`src/rtl/rw_sched_pkg.sv`:
```
// Shared types and sizing helpers for the round-robin job scheduler.
//   state_e  : scheduler FSM encoding
//   timer_w  : width of the WAIT/RECOVER cycle timer
//   retry_w  : width of the retry counter (never below 1 bit)
package rw_sched_pkg;

  // ABORT is the single cycle that drives eng_abort; it counts as the
  // first cycle of the recovery window.
  typedef enum logic [2:0] {
    IDLE    = 3'd0,
    LAUNCH  = 3'd1,
    WAIT    = 3'd2,
    RECOVER = 3'd3,
    ABORT   = 3'd4
  } state_e;

  function automatic int timer_w(input int unsigned timeout);
    return (timeout < 2) ? 1 : $clog2(timeout);
  endfunction

  function automatic int retry_w(input int unsigned max_retry);
    return ($clog2(max_retry + 1) < 1) ? 1 : $clog2(max_retry + 1);
  endfunction

endpackage

```
`src/rtl/rr_pick.sv`:
```
// Combinational round-robin picker: first set req bit searching upward
// from ptr+1 with wrap.
//   req     : request vector
//   ptr     : index of the last served requester
//   pick_c  : one-hot winner (0 when none)
//   idx_c   : winner index
//   valid_c : any request present
module rr_pick #(
  parameter int unsigned NUM_REQ = 4,
  parameter int unsigned IW      = $clog2(NUM_REQ)
) (
  input  logic [NUM_REQ-1:0] req,
  input  logic [IW-1:0]      ptr,
  output logic [NUM_REQ-1:0] pick_c,
  output logic [IW-1:0]      idx_c,
  output logic               valid_c
);

  always_comb begin
    int unsigned j;
    pick_c  = '0;
    idx_c   = '0;
    valid_c = 1'b0;
    j       = 0;
    for (int unsigned i = 1; i <= NUM_REQ; i++) begin
      j = (32'(ptr) + i) % NUM_REQ;
      if (!valid_c && req[IW'(j)]) begin
        valid_c          = 1'b1;
        idx_c            = IW'(j);
        pick_c[IW'(j)]   = 1'b1;
      end
    end
  end

endmodule

```
`src/rtl/rw_job_scheduler.sv`:
```
// Round-robin scheduler for the shared read/process/write engine. Grants one
// requester at a time, launches the engine, aborts on error/timeout and
// relaunches up to MAX_RETRY times.
//   clk, reset          : clock, async active-high reset
//   req                 : level request per requester
//   grant               : one-hot owner of the current job
//   job_done / job_fail : one-cycle completion / give-up pulse on owner's bit
//   eng_start/eng_abort : engine control pulses
//   eng_busy/eng_done/eng_error : engine status
//   busy                : scheduler not idle
//   fault               : sticky, engine stuck busy after abort
module rw_job_scheduler
  import rw_sched_pkg::*;
#(
  parameter int unsigned NUM_REQ   = 4,
  parameter int unsigned TIMEOUT   = 255,
  parameter int unsigned MAX_RETRY = 2
) (
  input  logic               clk,
  input  logic               reset,
  input  logic [NUM_REQ-1:0] req,
  output logic [NUM_REQ-1:0] grant,
  output logic [NUM_REQ-1:0] job_done,
  output logic [NUM_REQ-1:0] job_fail,
  output logic               eng_start,
  output logic               eng_abort,
  input  logic               eng_busy,
  input  logic               eng_done,
  input  logic               eng_error,
  output logic               busy,
  output logic               fault
);

  localparam int unsigned IW = $clog2(NUM_REQ);
  localparam int unsigned TW = timer_w(TIMEOUT);
  localparam int unsigned RW = retry_w(MAX_RETRY);

  state_e               state_q, state_d;
  logic [IW-1:0]        ptr_q, ptr_d;
  logic [IW-1:0]        owner_q, owner_d;
  logic [RW-1:0]        retry_q, retry_d;
  logic [TW-1:0]        timer_q, timer_d;
  logic [NUM_REQ-1:0]   grant_q, grant_d;
  logic [NUM_REQ-1:0]   job_done_q, job_done_d;
  logic [NUM_REQ-1:0]   job_fail_q, job_fail_d;
  logic                 fault_q, fault_d;

  logic [NUM_REQ-1:0]   pick_c;
  logic [IW-1:0]        pick_idx_c;
  logic                 pick_valid_c;
  logic                 tmo_c;

  rr_pick #(.NUM_REQ(NUM_REQ), .IW(IW)) u_pick (
    .req     (req),
    .ptr     (ptr_q),
    .pick_c  (pick_c),
    .idx_c   (pick_idx_c),
    .valid_c (pick_valid_c)
  );

  assign tmo_c = (timer_q == TW'(TIMEOUT - 1));

  // Next-state and registered-output logic. The timer is zeroed on entry to
  // LAUNCH and ABORT so the abort lands exactly TIMEOUT cycles after start.
  always_comb begin
    state_d    = state_q;
    ptr_d      = ptr_q;
    owner_d    = owner_q;
    retry_d    = retry_q;
    timer_d    = timer_q;
    grant_d    = grant_q;
    job_done_d = '0;
    job_fail_d = '0;
    fault_d    = fault_q;
    case (state_q)
      IDLE: begin
        if (pick_valid_c && !fault_q) begin
          owner_d = pick_idx_c;
          grant_d = pick_c;
          retry_d = '0;
          timer_d = '0;
          state_d = LAUNCH;
        end
      end
      LAUNCH: begin
        timer_d = timer_q + TW'(1);
        state_d = WAIT;
      end
      WAIT: begin
        timer_d = timer_q + TW'(1);
        if (eng_done) begin
          job_done_d = grant_q;
          grant_d    = '0;
          ptr_d      = owner_q;
          timer_d    = '0;
          state_d    = IDLE;
        end else if (eng_error || tmo_c) begin
          timer_d = '0;
          state_d = ABORT;
        end
      end
      ABORT: begin
        timer_d = timer_q + TW'(1);
        state_d = RECOVER;
      end
      RECOVER: begin
        timer_d = timer_q + TW'(1);
        if (!eng_busy) begin
          timer_d = '0;
          if (retry_q < RW'(MAX_RETRY)) begin
            retry_d = retry_q + RW'(1);
            state_d = LAUNCH;
          end else begin
            job_fail_d = grant_q;
            grant_d    = '0;
            ptr_d      = owner_q;
            state_d    = IDLE;
          end
        end else if (tmo_c) begin
          fault_d    = 1'b1;
          job_fail_d = grant_q;
          grant_d    = '0;
          timer_d    = '0;
          state_d    = IDLE;
        end
      end
      default: state_d = IDLE;
    endcase
  end

  always_ff @(posedge clk or posedge reset) begin
    if (reset) begin
      state_q    <= IDLE;
      ptr_q      <= IW'(NUM_REQ - 1);
      owner_q    <= '0;
      retry_q    <= '0;
      timer_q    <= '0;
      grant_q    <= '0;
      job_done_q <= '0;
      job_fail_q <= '0;
      fault_q    <= 1'b0;
    end else begin
      state_q    <= state_d;
      ptr_q      <= ptr_d;
      owner_q    <= owner_d;
      retry_q    <= retry_d;
      timer_q    <= timer_d;
      grant_q    <= grant_d;
      job_done_q <= job_done_d;
      job_fail_q <= job_fail_d;
      fault_q    <= fault_d;
    end
  end

  assign grant     = grant_q;
  assign job_done  = job_done_q;
  assign job_fail  = job_fail_q;
  assign fault     = fault_q;
  assign eng_start = (state_q == LAUNCH);
  assign eng_abort = (state_q == ABORT);
  assign busy      = (state_q != IDLE);

endmodule
```
`config.mk`:
```
export PLATFORM = asap7
export DESIGN_NAME = rw_job_scheduler
export DESIGN_NICKNAME = d
export VERILOG_FILES = /design/src/rtl/rw_sched_pkg.sv /design/src/rtl/rr_pick.sv /design/src/rtl/rw_job_scheduler.sv
export SDC_FILE = /design/constraint.sdc
export NUM_CORES = 1
export LEC_CHECK = 0
export BUFFER_PORTS_ARGS = -buffer_cell BUFx3_ASAP7_75t_R
export CAP_MARGIN = 20
export CORE_UTILIZATION = 45
export CORNER = TC
export DETAILED_ROUTE_END_ITERATION = 8
export PLACE_DENSITY = 0.66
export SLEW_MARGIN = 20
export SYNTH_ARGS = -nofsm -noshare
export SYNTH_HDL_FRONTEND = slang
export SYNTH_SLANG_ARGS = --single-unit
```
`constraint.sdc`:
```
# times in ps, capacitances in fF
create_clock -name clk -period 370 [get_ports clk]
set_input_delay 18.5 -clock clk [delete_from_list [all_inputs] [get_ports clk]]
set_output_delay 18.5 -clock clk [all_outputs]
set_load 10 [all_outputs]
```
`asap7_excerpts/config.mk`:
```
# From asap7/config.mk (excerpt)
# The design's config.mk overrides what is set with ?=.
export DONT_USE_CELLS          = *x1p*_ASAP7* *xp*_ASAP7*
export DONT_USE_CELLS          += SDF* ICG*
export PLACE_DENSITY ?= 0.60
export MIN_ROUTING_LAYER       ?= M2
export MIN_CLK_ROUTING_LAYER   ?= M4
export MAX_ROUTING_LAYER       ?= M7
```
`asap7_excerpts/tech.lef`:
```
# From asap7/lef/asap7_tech_1x_201209.lef (excerpt)
LAYER M1
  TYPE ROUTING ;
  DIRECTION VERTICAL ;
  PITCH 0.036 ;
  WIDTH 0.018 ;
END M1
LAYER M2
  TYPE ROUTING ;
  DIRECTION HORIZONTAL ;
  WIDTH 0.018 ;
  PITCH 0.045 0.036 ;
END M2
LAYER M3
  TYPE ROUTING ;
  DIRECTION VERTICAL ;
  PITCH 0.036 ;
  WIDTH 0.018 ;
END M3
LAYER M4
  TYPE ROUTING ;
  DIRECTION HORIZONTAL ;
  PITCH 0.048 ;
  WIDTH 0.024 ;
END M4
LAYER M5
  TYPE ROUTING ;
  DIRECTION VERTICAL ;
  PITCH 0.048 ;
  WIDTH 0.024 ;
END M5
LAYER M6
  TYPE ROUTING ;
  DIRECTION HORIZONTAL ;
  PITCH 0.064 ;
  WIDTH 0.032 ;
END M6
LAYER M7
  TYPE ROUTING ;
  DIRECTION VERTICAL ;
  PITCH 0.064 ;
  WIDTH 0.032 ;
  TYPE ROUTING ;
  DIRECTION VERTICAL ;
END M7
# From asap7/lef/asap7sc7p5t_28_R_1x_220121a.lef (excerpt)
SITE asap7sc7p5t
  CLASS CORE ;
  SIZE 0.054 BY 0.270 ;
END asap7sc7p5t
```
`asap7_excerpts/setRC.tcl`:
```
# From asap7/setRC.tcl (excerpt)
# kohm/um and fF/um, for estimates until the routed wires are extracted.
set_layer_rc -layer M2 -resistance 4.62311E-02 -capacitance 1.84542E-01
set_layer_rc -layer M3 -resistance 3.63251E-02 -capacitance 1.53955E-01
set_layer_rc -layer M4 -resistance 2.03083E-02 -capacitance 1.89434E-01
set_layer_rc -layer M5 -resistance 1.93005E-02 -capacitance 1.71593E-01
set_layer_rc -layer M6 -resistance 1.18619E-02 -capacitance 1.76146E-01
set_layer_rc -layer M7 -resistance 1.25311E-02 -capacitance 1.47030E-01
set_wire_rc -signal -resistance 3.23151E-02 -capacitance 1.73323E-01
set_wire_rc -clock -resistance 5.13971E-02 -capacitance 1.44549E-01
```
`asap7_excerpts/cells.lib`:
```
/* An excerpt, not the whole library; the values are those that the flow read. Cells: for some kinds
   of gate, the type with the most total area after synthesis (run 1). It also covers part of the
   worst setup path after layout (run 1). Some of that path's arcs have their delay table, with only
   the index points near the path's slews and loads. Where several tables fit an arc's edges, the
   slowest sets its delay; tables that set no delay on this path are left out. The other tables are
   samples, cut to their first index points. All files have the units and conditions of the first.
   Everything else is left out. */
/* asap7/lib/NLDM/asap7sc7p5t_AO_RVT_TT_nldm_211120.lib.gz */
library (asap7sc7p5t_AO_RVT_TT_nldm_211120) {
  delay_model : table_lookup;
  capacitive_load_unit (1,ff);
  leakage_power_unit : "1pW";
  time_unit : "1ps";
  voltage_unit : "1V";
  nom_temperature : 25;
  nom_voltage : 0.7;
  operating_conditions (PVT_0P7V_25C) {
    process : 1;
    temperature : 25;
    voltage : 0.7;
  }
  lu_table_template (delay_template_7x7_x1) {
    variable_1 : input_net_transition;
    variable_2 : total_output_net_capacitance;
  }
  cell (AO21x1_ASAP7_75t_R) {
    area : 0.08748;
    leakage_power () {
      value : 121.333;
    }
    pin (Y) {
      direction : output;
      function : "(A1 * A2) + (B)";
      max_capacitance : 46.08;
      timing () {
        related_pin : "B";
        timing_sense : positive_unate;
        timing_type : combinational;
        when : "(!A1 * A2)";
        cell_rise (delay_template_7x7_x1) {
          index_1 ("10, 20, 40, 80");
          index_2 ("0.72, 1.44, 2.88, 5.76, 11.52");
          values ( \
            "15.5146, 18.6053, 24.4576, 35.9069, 58.6537", \
            "18.483, 21.5831, 27.4473, 38.9215, 61.6826", \
            "22.6296, 25.7789, 31.7062, 43.225, 65.9805", \
            "28.2606, 31.4882, 37.377, 48.9099, 71.7842" \
          );
        }
      }
    }
    pin (A1) {
      direction : input;
      capacitance : 0.556025;
      rise_capacitance : 0.556025;
      fall_capacitance : 0.547479;
    }
    pin (A2) {
      direction : input;
      capacitance : 0.57002;
      rise_capacitance : 0.57002;
      fall_capacitance : 0.56961;
    }
    pin (B) {
      direction : input;
      capacitance : 0.570737;
      rise_capacitance : 0.56451;
      fall_capacitance : 0.570737;
    }
  }
}
/* asap7/lib/NLDM/asap7sc7p5t_INVBUF_RVT_TT_nldm_220122.lib.gz */
library (asap7sc7p5t_INVBUF_RVT_TT_nldm_211120) {
  cell (INVx1_ASAP7_75t_R) {
    area : 0.04374;
    leakage_power () {
      value : 51.1588;
    }
    pin (Y) {
      direction : output;
      function : "!A";
      max_capacitance : 46.08;
    }
    pin (A) {
      direction : input;
      capacitance : 0.619928;
      rise_capacitance : 0.619928;
      fall_capacitance : 0.619647;
    }
  }
}
/* asap7/lib/NLDM/asap7sc7p5t_SEQ_RVT_TT_nldm_220123.lib */
library (asap7sc7p5t_SEQ_RVT_TT_nldm_220123) {
  lu_table_template (delay_template_7x7) {
    variable_1 : input_net_transition;
    variable_2 : total_output_net_capacitance;
  }
  power_lut_template (passive_power_template_7x1) {
    variable_1 : input_transition_time;
  }
  cell (DFFASRHQNx1_ASAP7_75t_R) {
    area : 0.37908;
    leakage_power () {
      value : 288.555;
    }
    pin (QN) {
      direction : output;
      function : "IQN";
      max_capacitance : 46.08;
      timing () {
        related_pin : "CLK";
        timing_sense : non_unate;
        timing_type : rising_edge;
        cell_fall (delay_template_7x7) {
          index_1 ("10, 20, 40");
          index_2 ("5.76, 11.52");
          values ( \
            "82.3745, 103.994", \
            "85.7377, 107.359", \
            "91.4094, 113.046" \
          );
        }
      }
    }
    pin (CLK) {
      direction : input;
      capacitance : 0.462899;
      rise_capacitance : 0.462899;
      fall_capacitance : 0.461096;
      internal_power () {
        when : "(!D * !RESETN * !SETN * !QN)";
        rise_power (passive_power_template_7x1) {
          index_1 ("5, 10, 20");
          values ( \
            "0.267014, 0.264108, 0.259228" \
          );
        }
      }
    }
    pin (D) {
      direction : input;
      capacitance : 0.561679;
      rise_capacitance : 0.561679;
      fall_capacitance : 0.558755;
    }
    pin (RESETN) {
      direction : input;
      capacitance : 0.73979;
      rise_capacitance : 0.73979;
      fall_capacitance : 0.737324;
    }
    pin (SETN) {
      direction : input;
      capacitance : 1.07945;
      rise_capacitance : 1.07724;
      fall_capacitance : 1.07945;
    }
    ff (IQN,IQNN) {
      clear : "!SETN";
      clocked_on : "CLK";
      next_state : "!D";
      preset : "!RESETN";
    }
  }
}
/* asap7/lib/NLDM/asap7sc7p5t_SIMPLE_RVT_TT_nldm_211120.lib.gz */
library (asap7sc7p5t_SIMPLE_RVT_TT_nldm_211120) {
  lu_table_template (delay_template_7x7_x1) {
    variable_1 : input_net_transition;
    variable_2 : total_output_net_capacitance;
  }
  cell (AND4x1_ASAP7_75t_R) {
    area : 0.10206;
    pin (Y) {
      direction : output;
      function : "(A * B * C * D)";
      max_capacitance : 46.08;
      timing () {
        related_pin : "B";
        timing_sense : positive_unate;
        timing_type : combinational;
        cell_rise (delay_template_7x7_x1) {
          index_1 ("40, 80");
          index_2 ("0.72, 1.44");
          values ( \
            "35.6354, 39.8292", \
            "42.0412, 46.3338" \
          );
        }
      }
    }
    pin (A) {
      direction : input;
      capacitance : 0.59462;
      rise_capacitance : 0.593463;
      fall_capacitance : 0.59462;
    }
    pin (B) {
      direction : input;
      capacitance : 0.552521;
      rise_capacitance : 0.552521;
      fall_capacitance : 0.541169;
    }
    pin (C) {
      direction : input;
      capacitance : 0.549304;
      rise_capacitance : 0.549304;
      fall_capacitance : 0.53609;
    }
    pin (D) {
      direction : input;
      capacitance : 0.567779;
      rise_capacitance : 0.567779;
      fall_capacitance : 0.554802;
    }
  }
  cell (NAND3x2_ASAP7_75t_R) {
    area : 0.2916;
    pin (Y) {
      direction : output;
      function : "(!A) + (!B) + (!C)";
      max_capacitance : 92.16;
      timing () {
        related_pin : "C";
        timing_sense : negative_unate;
        timing_type : combinational;
        cell_rise (delay_template_7x7_x1) {
          index_1 ("80, 160");
          index_2 ("1.44, 2.88");
          values ( \
            "37.1253, 41.7098", \
            "51.8465, 57.9466" \
          );
        }
      }
    }
    pin (A) {
      direction : input;
      capacitance : 2.64384;
      rise_capacitance : 2.63564;
      fall_capacitance : 2.64384;
    }
    pin (B) {
      direction : input;
      capacitance : 2.58437;
      rise_capacitance : 2.58437;
      fall_capacitance : 2.48256;
    }
    pin (C) {
      direction : input;
      capacitance : 2.38467;
      rise_capacitance : 2.38467;
      fall_capacitance : 2.26772;
    }
  }
  cell (NOR2x1_ASAP7_75t_R) {
    area : 0.08748;
    leakage_power () {
      value : 82.0628;
    }
    pin (Y) {
      direction : output;
      function : "(!A * !B)";
      max_capacitance : 46.08;
    }
    pin (A) {
      direction : input;
      capacitance : 1.00136;
      rise_capacitance : 0.963743;
      fall_capacitance : 1.00136;
    }
    pin (B) {
      direction : input;
      capacitance : 1.01718;
      rise_capacitance : 1.01718;
      fall_capacitance : 1.01471;
    }
  }
}
```
Use of the excerpt's cells after synthesis (run 1)
instances and area
  library cell                   number  area of all instances (sq um)
  DFFASRHQNx1                    30      11.372
  INVx1                          37      1.618
  AO21x1                         18      1.575
  NOR2x1                         18      1.575
  AND4x1                         5       0.510
  NAND3x2                        1       0.292
  types not in the excerpt (24)  79      8.238
  total                          188     25.180

Worst setup path after layout (run 1), arc by arc
Extracted parasitics: loads include the wires, and delays are computed at the effective capacitance, not at the whole load.

start of the path
  path kind = reg2reg
  launch clock arrival = 50.3 ps

arc by arc
  library cell  pins     edges       input wire delay (ps)  input slew (ps)  fanout  output load (fF)  arc delay (ps)  arrival at the output (ps)
  DFFASRHQNx1   CLK->QN  rise->fall  0.0                    29.2             11      9.78              102.9           153.2
  NAND3x2       C->Y     fall->rise  1.2                    86.9             3       2.61              42.2            196.6
  AO21x1        B->Y     rise->rise  0.1                    40.9             4       3.24              33.1            229.8
  AND4x1        D->Y     rise->rise  0.1                    33.6             8       5.87              57.3            287.2
  AND4x1        B->Y     rise->rise  0.5                    61.3             1       0.64              38.5            326.3
  AO21x1        B->Y     rise->rise  0.1                    14.5             1       0.64              16.5            342.9

end of the path
  data arrival time = 342.9 ps
  required time = 403.1 ps
  path slack = 60.2 ps

==> impl_metrics.tcl, run 1 <==
set metrics [dict create \
    status "finished clean" \
    ys_seq_area_share_pct 45.2 \
    crit_type "flop to flop" \
    clk_pin_slew_ps 32 \
    end_kind "flop" \
    required_ps 403 \
    vias 1817 \
    nFillCells 312 \
    die_w_um 9.48 \
    skew_ps 4.80 \
    tightest_slew_ps 177 \
    avgSynthCellArea_um2 0.134 \
    fmax_mhz 3230 \
    cts_tree "done" \
    core_um2 54.3 \
    die_height_um 9.48 \
    yosysWarnings 1 \
    post-place-ws_ps 63.4 \
    antenna_cells 0 \
    syn_to_final_growth_pct 22.9 \
    finalSetupTns_ps 0 \
    vias_per_cell 5.98 \
    syn_inst 188 \
    place.gp.congestion 0.517 \
    hold_path.class "primary input to asynchronous set/reset pin" \
    relSlewSlack_pct 44.8 \
    nets 258 \
    crit_fanout 11 \
    portBuffers 24 \
    finalSetupViolCount 0 \
    placed_area_um2 29.6 \
    critPathBufInv 0 \
    grt_pass1_vias 1718 \
    yosysUniqueCellTypes 30 \
    grt_pass1_wl_um 748 \
    die-area_um2 89.9 \
    start_kind "flop" \
    cts_resized 0 \
    rrSetupSlack_ps 60 \
    power_density_nw_per_um2 14300 \
    gr-total-overflow 0 \
    dr.first_iter.drc_count 38 \
    initial_core_util_pct 46.4 \
    ys.flop_type "DFFASRHQNx1" \
    power.total_uw 442 \
    wl_per_cell_um 1.47 \
    vdd_drop_max_mv 2.97 \
    cap_violations 0 \
    synth-seq-cells 30 \
    worstPathArrival_ps 343 \
    drive_gt1_share_pct 28.0 \
    ant_nets 0 \
    crit_slowest_cell "DFFASRHQNx1" \
    final_cell_area_um2 31.0 \
    drt_pre_antenna_iters 4 \
    cts_max_path_buffers 2 \
    rsz0062_at_grt "no" \
    final_common_cell "INVx1" \
    setup_ws_ps 60.2 \
    dp_hpwl_um 335 \
    cts.sinks 30 \
    drc_errors 0 \
    p_leak_uw 0.0212 \
    cts-root-buf "BUFx2" \
    async_flop_share_pct 100 \
    hold_viol 0 \
    period_share_pct 83.7 \
    insertion_delay_ps 51 \
    syn_area_um2 25.2 \
    path_cells "NAND3x2 > AO21x1 > AND4x1 > AND4x1 > AO21x1" \
    period_minus_slack_ps 310 \
    h-tree-depth 2 \
    grt_usage_pct 6.58 \
    io_pins 25 \
    cts_made_buffers 5 \
    slowest_delay_ps 103 \
    whs_ps 3.84 \
    layout_common_cells "INVx1 (37), DFFASRHQNx1 (30), TIEHIx1 (30)" \
    grt_max_degree 21 \
    report.final.slew_viol_count 0 \
    cpLargestDelayFamily "simple AND/OR/NAND/NOR gates" \
    row_count 27 \
    wl_um 446 \
]
==> timing repair <==
action | in CTS | in global routing
hold endpoints to repair | 4 | 1
hold buffers | 6 | 1
endpoints found under the setup margin | 0 | 0
setup buffers | 0 | 0
==> where the power goes <==
group / leakage, uW / switching [uW] / internal [uW]
combinational: 0.0156 / 127 / 102
clock: 0.00103 / 33.6 / 37.3
sequential: 0.00458 / 38.4 / 104
total: 0.0212 / 200 / 243
==> stage by stage <==
stage	std cells	util [%]
after floorplan	217	-
after global placement	289	54.5
after detailed placement	289	54.5
after CTS	303	56.8
after global routing	304	57.0
final	304	57.0
==> logic make-up (layout without fill, tap and decap cells) <==
| family | after synthesis | after routing | share of synthesized area (%) |
|---|---|---|---|
| adders and majority gates | 1 | 1 | 0.521 |
| buffers and inverters | 44 | 77 | 8.86 |
| other | 1 | 30 | 0.174 |
| DFF | 30 | 30 | 45.2 |
| AOI/OAI and AO/OA | 48 | 48 | 21.4 |
| and+or+nand+nor | 64 | 64 | 23.9 |
==> flip-flops by register name, indices dropped and copies added, names as in the netlist <==
register	count
state_q	3
retry_q	2
ptr_q	2
job_done	4
owner_q	2
timer_q	8
job_fail	4
fault	1
grant	4
==> final timing paths <==
path                            depth (start not counted)       start           to
worst max-delay path                                    5  state_q[1]     grant[0]
worst min-delay path                                    2       reset  job_done[1]
worst max register to register                          5  state_q[1]     grant[0]
worst min register to register                          1  owner_q[1]   owner_q[1]
max in group asynchronous                               3       reset   timer_q[3]
min in group clk                                        4    eng_done  job_done[3]
==> final cells by class <==
cell class,instances,area [um2],share of cell area [%]
Clock inverter,1,0.0729,0.236
Timing Repair Buffer,32,2.70,8.71
Sequential cell,30,11.4,36.7
Tie cell,30,1.31,4.24
Multi-Input combinational cell,113,11.5,37.3
Inverter,37,1.62,5.23
Clock buffer,7,0.773,2.50
Tap cell,54,1.57,5.09
==> synthesized netlist by cell type, types with 3 or more instances <==
master,number,area (um2)
BUFx2,4,0.292
AO32x1,5,0.583
AO22x2,5,0.729
AOI21x1,4,0.467
OR3x1,6,0.525
NOR2x1,18,1.57
AND4x1,5,0.510
AND2x2,8,0.700
OR4x1,4,0.408
INVx1,37,1.62
AO21x1,18,1.57
OAI21x1,4,0.467
NAND2x1,7,0.612
AND3x1,6,0.525
OR2x2,7,0.612
OA21x2,3,0.306
DFFASRHQNx1,30,11.4
==> routing by layer <==
| layer | wire length (um) | global-route usage (%) | part of all wire (%) | vias to the layer above |
|---|---|---|---|---|
| M7 | 0 | 0 | 0 | - |
| M6 | 0 | 0 | 0 | 0 |
| M5 | 14 | 2.21 | 3.1 | 0 |
| M4 | 37 | 2.89 | 8.3 | 14 |
| M3 | 220 | 12.8 | 49 | 97 |
| M2 | 174 | 14.3 | 39 | 986 |
| M1 | - | - | - | 720 |
No activity file was read; power rests on OpenSTA's default activity.
==> inputs of run 2 (changes only) <==
--- a/config.mk
+++ b/config.mk
@@ -5,12 +5,13 @@
 export SDC_FILE = /design/constraint.sdc
 export NUM_CORES = 1
 export LEC_CHECK = 0
+export ABC_AREA = 1
 export BUFFER_PORTS_ARGS = -buffer_cell BUFx3_ASAP7_75t_R
 export CAP_MARGIN = 20
 export CORE_UTILIZATION = 45
 export CORNER = TC
 export DETAILED_ROUTE_END_ITERATION = 8
-export PLACE_DENSITY = 0.66
+export PLACE_DENSITY = 0.68
 export SLEW_MARGIN = 20
 export SYNTH_ARGS = -nofsm -noshare
 export SYNTH_HDL_FRONTEND = slang
==> constraint.sdc (replaced) <==
# times in ps, capacitances in fF
create_clock -name clk -period 275 [get_ports clk]
set_input_delay 13.75 -clock clk [delete_from_list [all_inputs] [get_ports clk]]
set_output_delay 13.75 -clock clk [all_outputs]
set_load 10 [all_outputs]
==> impl_metrics.tcl, run 2 <==
set metrics [dict create \
    status "finished, violations left" \
    violations "negative setup slack" \
    finalSetupTns_ps -507 \
    cts-root-buf "BUFx2" \
    synth_compound_area_share_pct 17.9 \
    grt_max_degree 17 \
    place.gp.congestion 0.528 \
    regMostFlops "timer_q" \
    final_common_cell "BUFx3" \
    row_count 31 \
    period_minus_slack_ps 309 \
    insertion_delay_ps 50 \
    largest_reg_flops 8 \
    rsz0062_at_grt "yes" \
    post-place-ws_ps -33.9 \
    nFillCells 389 \
    synthTopCellsByCount "NAND2x1 (47), INVx1 (41), DFFASRHQNx1 (30), NOR2x1 (27), OAI21x1 (27)" \
    worstPathArrival_ps 342 \
    drt_pre_antenna_iters 3 \
    end_kind "flop" \
    dp_hpwl_um 487 \
    drive_gt1_share_pct 34.3 \
    relSlewSlack_pct 52.5 \
    cts_tree "done" \
    synth-simple-area-share_pct 35.0 \
    start_kind "flop" \
    setup_ws_ps -34.0 \
    wl_m4_um 44 \
    multi_input_area_um2 19.3 \
    nets 384 \
    core_um2 71.4 \
    synth.most_common_cell "NAND2x1" \
    skew_ps 4.24 \
    wl_um 586 \
    vias 2489 \
    hold_viol 0 \
    reg2reg_depth 10 \
    cts_max_path_buffers 2 \
    synthAdderAreaFrac_pct 0 \
    portBuffers 24 \
    dr.first_iter.drc_count 29 \
    syn_to_final_growth_pct 33.4 \
    register_area_um2 11.4 \
    tightest_slew_ps 152 \
    required_ps 308 \
    grt_pass1_wl_mm 1.01 \
    gr-total-overflow 0 \
    avgSynthCellArea_um2 0.127 \
    synth_xor_area_share_pct 4.36 \
    synth_comb_area_leader "simple AND/OR/NAND/NOR gates" \
    cts_made_buffers 5 \
    grt_pass1_vias 2324 \
    die-area_um2 112 \
    vias_per_cell 5.68 \
    synth_area_leaders "DFFASRHQNx1 (34%), NAND2x1 (12%), OAI21x1 (9.5%)" \
    die_height_um 10.6 \
    async_flop_share_pct 100 \
    wl_per_cell_um 1.34 \
    initial_core_util_pct 46.4 \
    syn_inst 261 \
    ant_nets 0 \
    grt_usage_pct 6.90 \
    ys_seq_area_share_pct 34.3 \
    report.final.slew_viol_count 0 \
    clk_pin_slew_ps 29 \
    ys.flop_type "DFFASRHQNx1" \
    drc_errors 0 \
    antenna_cells 0 \
    synth-seq-cells 30 \
    crit_type "flop to flop" \
    h-tree-depth 2 \
    io_pins 25 \
    finalSetupViolCount 18 \
    yosysWarnings 1 \
    fin_util_pct 61.9 \
    crit_fanout 8 \
    cts.sinks 30 \
    period_share_pct 112 \
    die_w_um 10.6 \
    layout_common_cells "BUFx3 (73), NAND2x1 (46), INVx1 (39)" \
    wl_m2_um 235 \
    power_density_nw_per_um2 10800 \
    synth_top_area_cell "DFFASRHQNx1" \
    synth_top_area_share_pct 34.3 \
    vdd_drop_max_mv 4.88 \
    dr_wl_m3_um 299 \
    fmax_mhz 3240 \
    syn_area_um2 33.1 \
    cap_violations 0 \
    hold_path_depth 5 \
    p_leak_uw 0.0380 \
    hold_path.class "primary input to flop" \
    yosysUniqueCellTypes 29 \
]
## run 2: cell count changes after synthesis, sizes merged, moves of 11 or more
cell | previous run | this run
AO21 | 18 | 7
NAND2 | 7 | 49
OAI21 | 4 | 27
NOR2 | 18 | 34
AND3 | 6 | 20
## run 2: cell type report
type                            instances  share of cell area [%]
Tie cell                               30                    2.97
Multi-Input combinational cell        181                    43.8
Timing Repair Buffer                   83                    17.1
Sequential cell                        30                    25.7
Clock buffer                            8                    1.85
Tap cell                               62                    4.09
Inverter                               44                    4.52
## run 2: through the flow
stage	area [um2]	cells	total power [uW]	hold WS (ps)
after floorplan	34.6	290	303	17.1
after global placement	42.5	421	380	38.1
after detailed placement	42.5	421	381	38.9
after CTS	44.1	437	476	1.36
after global routing	44.2	438	495	3.01
final	44.2	438	478	3.22
## run 2: logic make-up after synthesis
| family | count (synthesis) |
|---|---|
| XOR/XNOR | 9 |
| flip-flops | 30 |
| AO/OA/AOI/OAI | 52 |
| buffers and inverters | 49 |
| other | 1 |
| AND/OR/NAND/NOR | 120 |
## run 2: power by group
part	leakage (uW)	internal (uW)	switching, uW
logic	0.0325	108	161
registers	0.00454	102	13.5
clock network	0.000955	49.2	44.0
total	0.0380	260	218
## run 2: worst paths after layout
path	slack, ps	from	end
worst max register to register	-34	ptr_q[0]	timer_q[6]
worst min register to register	55	retry_q[0]	retry_q[0]
max in group asynchronous	168	reset	job_fail[3]
min in group asynchronous	12	reset	timer_q[1]
worst max-delay path	-34	ptr_q[0]	timer_q[6]
worst min-delay path	3	req[0]	grant[0]
## run 2: repair_timing
item	CTS	global route
pin swaps	7	0
cloned	1	0
setup endpoints to repair	18	19
hold buffers	4	0
setup buffers	3	1
hold endpoints to repair	18	0
gates resized for setup	4	1
## run 2: routing by layer
layer | vias up | global-route usage [%] | share of wire [%]
M7 | - | 0 | 0
M6 | 0 | 0 | 0
M5 | 0 | 1.33 | 1.2
M4 | 11 | 2.08 | 7.5
M3 | 99 | 13.9 | 51
M2 | 1355 | 16.1 | 40
M1 | 1024 | - | -
## run 2: worst max-delay path, cell delays in order (launching register included)
cell and delay [ps]:
DFFASRHQNx1 72, BUFx6f 27, XNOR2x2 47, NOR2x2 18
NOR2x2 17, NAND3x2 18, OAI21x1 20, AOI21x1 19
BUFx6f 25, NAND2x1 12, NAND2x1 13
==> inputs of run 3 (changes only) <==
--- a/config.mk
+++ b/config.mk
@@ -11,7 +11,9 @@
 export CORE_UTILIZATION = 45
 export CORNER = TC
 export DETAILED_ROUTE_END_ITERATION = 8
+export HOLD_SLACK_MARGIN = 10.0
 export PLACE_DENSITY = 0.68
+export SKIP_LAST_GASP = 1
 export SLEW_MARGIN = 20
 export SYNTH_ARGS = -nofsm -noshare
 export SYNTH_HDL_FRONTEND = slang
==> impl_metrics.tcl, run 3 (synthesized netlist as in run 2, its figures left out) <==
set metrics [dict create \
    placed_area_um2 42.5 \
    syn_to_final_growth_pct 33.9 \
    vias 2488 \
    largest_reg_flops 8 \
    p_seq_share_pct 24.2 \
    place.gp.congestion 0.528 \
    gr-total-overflow 0 \
    grt_usage_pct 6.92 \
    portBuffers 24 \
    setup_ws_ps -33.8 \
    crit_slowest_cell "DFFASRHQNx1" \
    hold_viol 0 \
    cts_made_buffers 5 \
    row_count 31 \
    end_kind "flop" \
    p_clk_share_pct 19.5 \
    period_minus_slack_ps 309 \
    vias_per_cell 5.65 \
    cts_tree "done" \
    crit_fanout 8 \
    drt_pre_antenna_iters 3 \
    wl_um 586 \
    power_density_nw_per_um2 10800 \
    period_share_pct 112 \
    m2_usage_pct 16.2 \
    die_height_um 10.6 \
    cpLargestDelayFamily "simple AND/OR/NAND/NOR gates" \
    ant_nets 0 \
    wl_per_cell_um 1.33 \
    cts_max_path_buffers 2 \
    core_um2 71.4 \
    skew_ps 4.25 \
    cell_internal_pwr_uw 260 \
    die-area_um2 112 \
    switchingPower_uw 218 \
    grt_max_degree 17 \
    io_pins 25 \
    power.total_uw 478 \
    dp_hpwl_um 487 \
    h-tree-depth 2 \
    switching_share_pct 45.6 \
    report.final.slew_viol_count 0 \
    critPathBufInv 2 \
    pwr-share-comb_pct 56.3 \
    drive_gt1_share_pct 34.7 \
    initial_core_util_pct 46.4 \
    slowest_delay_ps 72 \
    nets 386 \
    finalSetupViolCount 18 \
    use_m4_pct 2.04 \
    vdd_drop_max_mv 4.88 \
    hold_path.class "primary input to asynchronous set/reset pin" \
    rrSetupSlack_ps -34 \
    start_kind "flop" \
    tightest_slew_ps 152 \
    nFillCells 388 \
    die_w_um 10.6 \
    insertion_delay_ps 50 \
    violations "negative setup slack" \
    status "finished, violations left" \
    grt_pass1_vias 2331 \
    rsz0062_at_grt "yes" \
    layout_common_cells "BUFx3 (73), NAND2x1 (46), INVx1 (39)" \
    final_common_cell "BUFx3" \
    worstPathArrival_ps 342 \
    final_cell_area_um2 44.4 \
    crit_type "flop to flop" \
    drc_errors 0 \
    grt_pass1_wl_mm 1.02 \
    dr.first_iter.drc_count 28 \
    regMostFlops "timer_q" \
    cts.sinks 30 \
    p_leak_uw 0.0381 \
    busiest_layer "M2" \
    cap_violations 0 \
    grtUsagem3_pct 13.9 \
    antenna_cells 0 \
    relSlewSlack_pct 52.5 \
    clk_pin_slew_ps 29 \
    cts-root-buf "BUFx2" \
    required_ps 308 \
    path_cells "BUFx6f > XNOR2x2 > NOR2x2 > NOR2x2 > NAND3x2 > OAI21x1 > AOI21x1 > BUFx6f > NAND2x1 > NAND2x1" \
    fmax_mhz 3240 \
]
[run 3: cell types whose count changed in the layout (fill, tap and decap cells not counted)]
cell   delta
BUFx2     +2
[run 3: path summary, 6_finish.rpt]
path	start	to	cells past startpoint
min in group clk	eng_busy	retry_q[1]	5
worst min-delay path	reset	timer_q[1]	3
max in group asynchronous	reset	job_fail[3]	4
worst max register to register	ptr_q[0]	timer_q[6]	10
worst min register to register	retry_q[0]	retry_q[0]	1
worst max-delay path	ptr_q[0]	timer_q[6]	10
[run 3: cell type report]
class                      instances  area (um2)  area share [%]
multi-input combinational        181        19.3            43.6
sequential                        30        11.4            25.6
timing repair buffer              85        7.70            17.4
inverter                          44        2.00            4.50
tap                               62        1.81            4.08
tie                               30        1.31            2.96
clock buffer                       8       0.816            1.84
[run 3: routing by layer]
layer | vias up | wire (um)
M1 | 1029 | -
M2 | 1353 | 235
M3 | 95 | 297
M4 | 11 | 45
M5 | 0 | 7
M6 | 0 | 0
M7 | - | 0
[run 3: per-stage QoR]
stage	instances	setup WS, ps	util (%)	hold WS [ps]	setup TNS (ps)
after floorplan	290	-31.4	-	17.1	-440
after global placement	421	-31.4	59.5	38.1	-480
after detailed placement	421	-33.9	59.5	38.9	-518
after CTS	439	-32.1	62.0	10.9	-500
after global routing	440	-43.7	62.1	13.3	-706
final	440	-33.8	62.1	11.8	-502
[run 3: power groups by stage]
stage,combinational (uW),clock (uW),sequential [uW]
after floorplan,184,0,119
after global placement,262,0,118
after detailed placement,263,0,118
after CTS,267,95.1,115
after global routing,280,98.7,116
final,269,93.2,115
[run 3: what timing repair did]
item / CTS / global route
resized for setup: 4 / 1
gates cloned: 1 / 0
endpoints found under the hold margin: 25 / 0
pin swaps: 7 / 0
setup buffers: 3 / 1
hold buffers: 6 / 0
setup endpoints to repair: 18 / 19
[run 3: worst register-to-register path, stage by stage, from the launching register on]
cell and delay, ps:
DFFASRHQNx1 72, BUFx6f 27, XNOR2x2 48, NOR2x2 18, NOR2x2 17, NAND3x2 19, OAI21x1 20, AOI21x1 19
BUFx6f 25, NAND2x1 14, NAND2x1 13
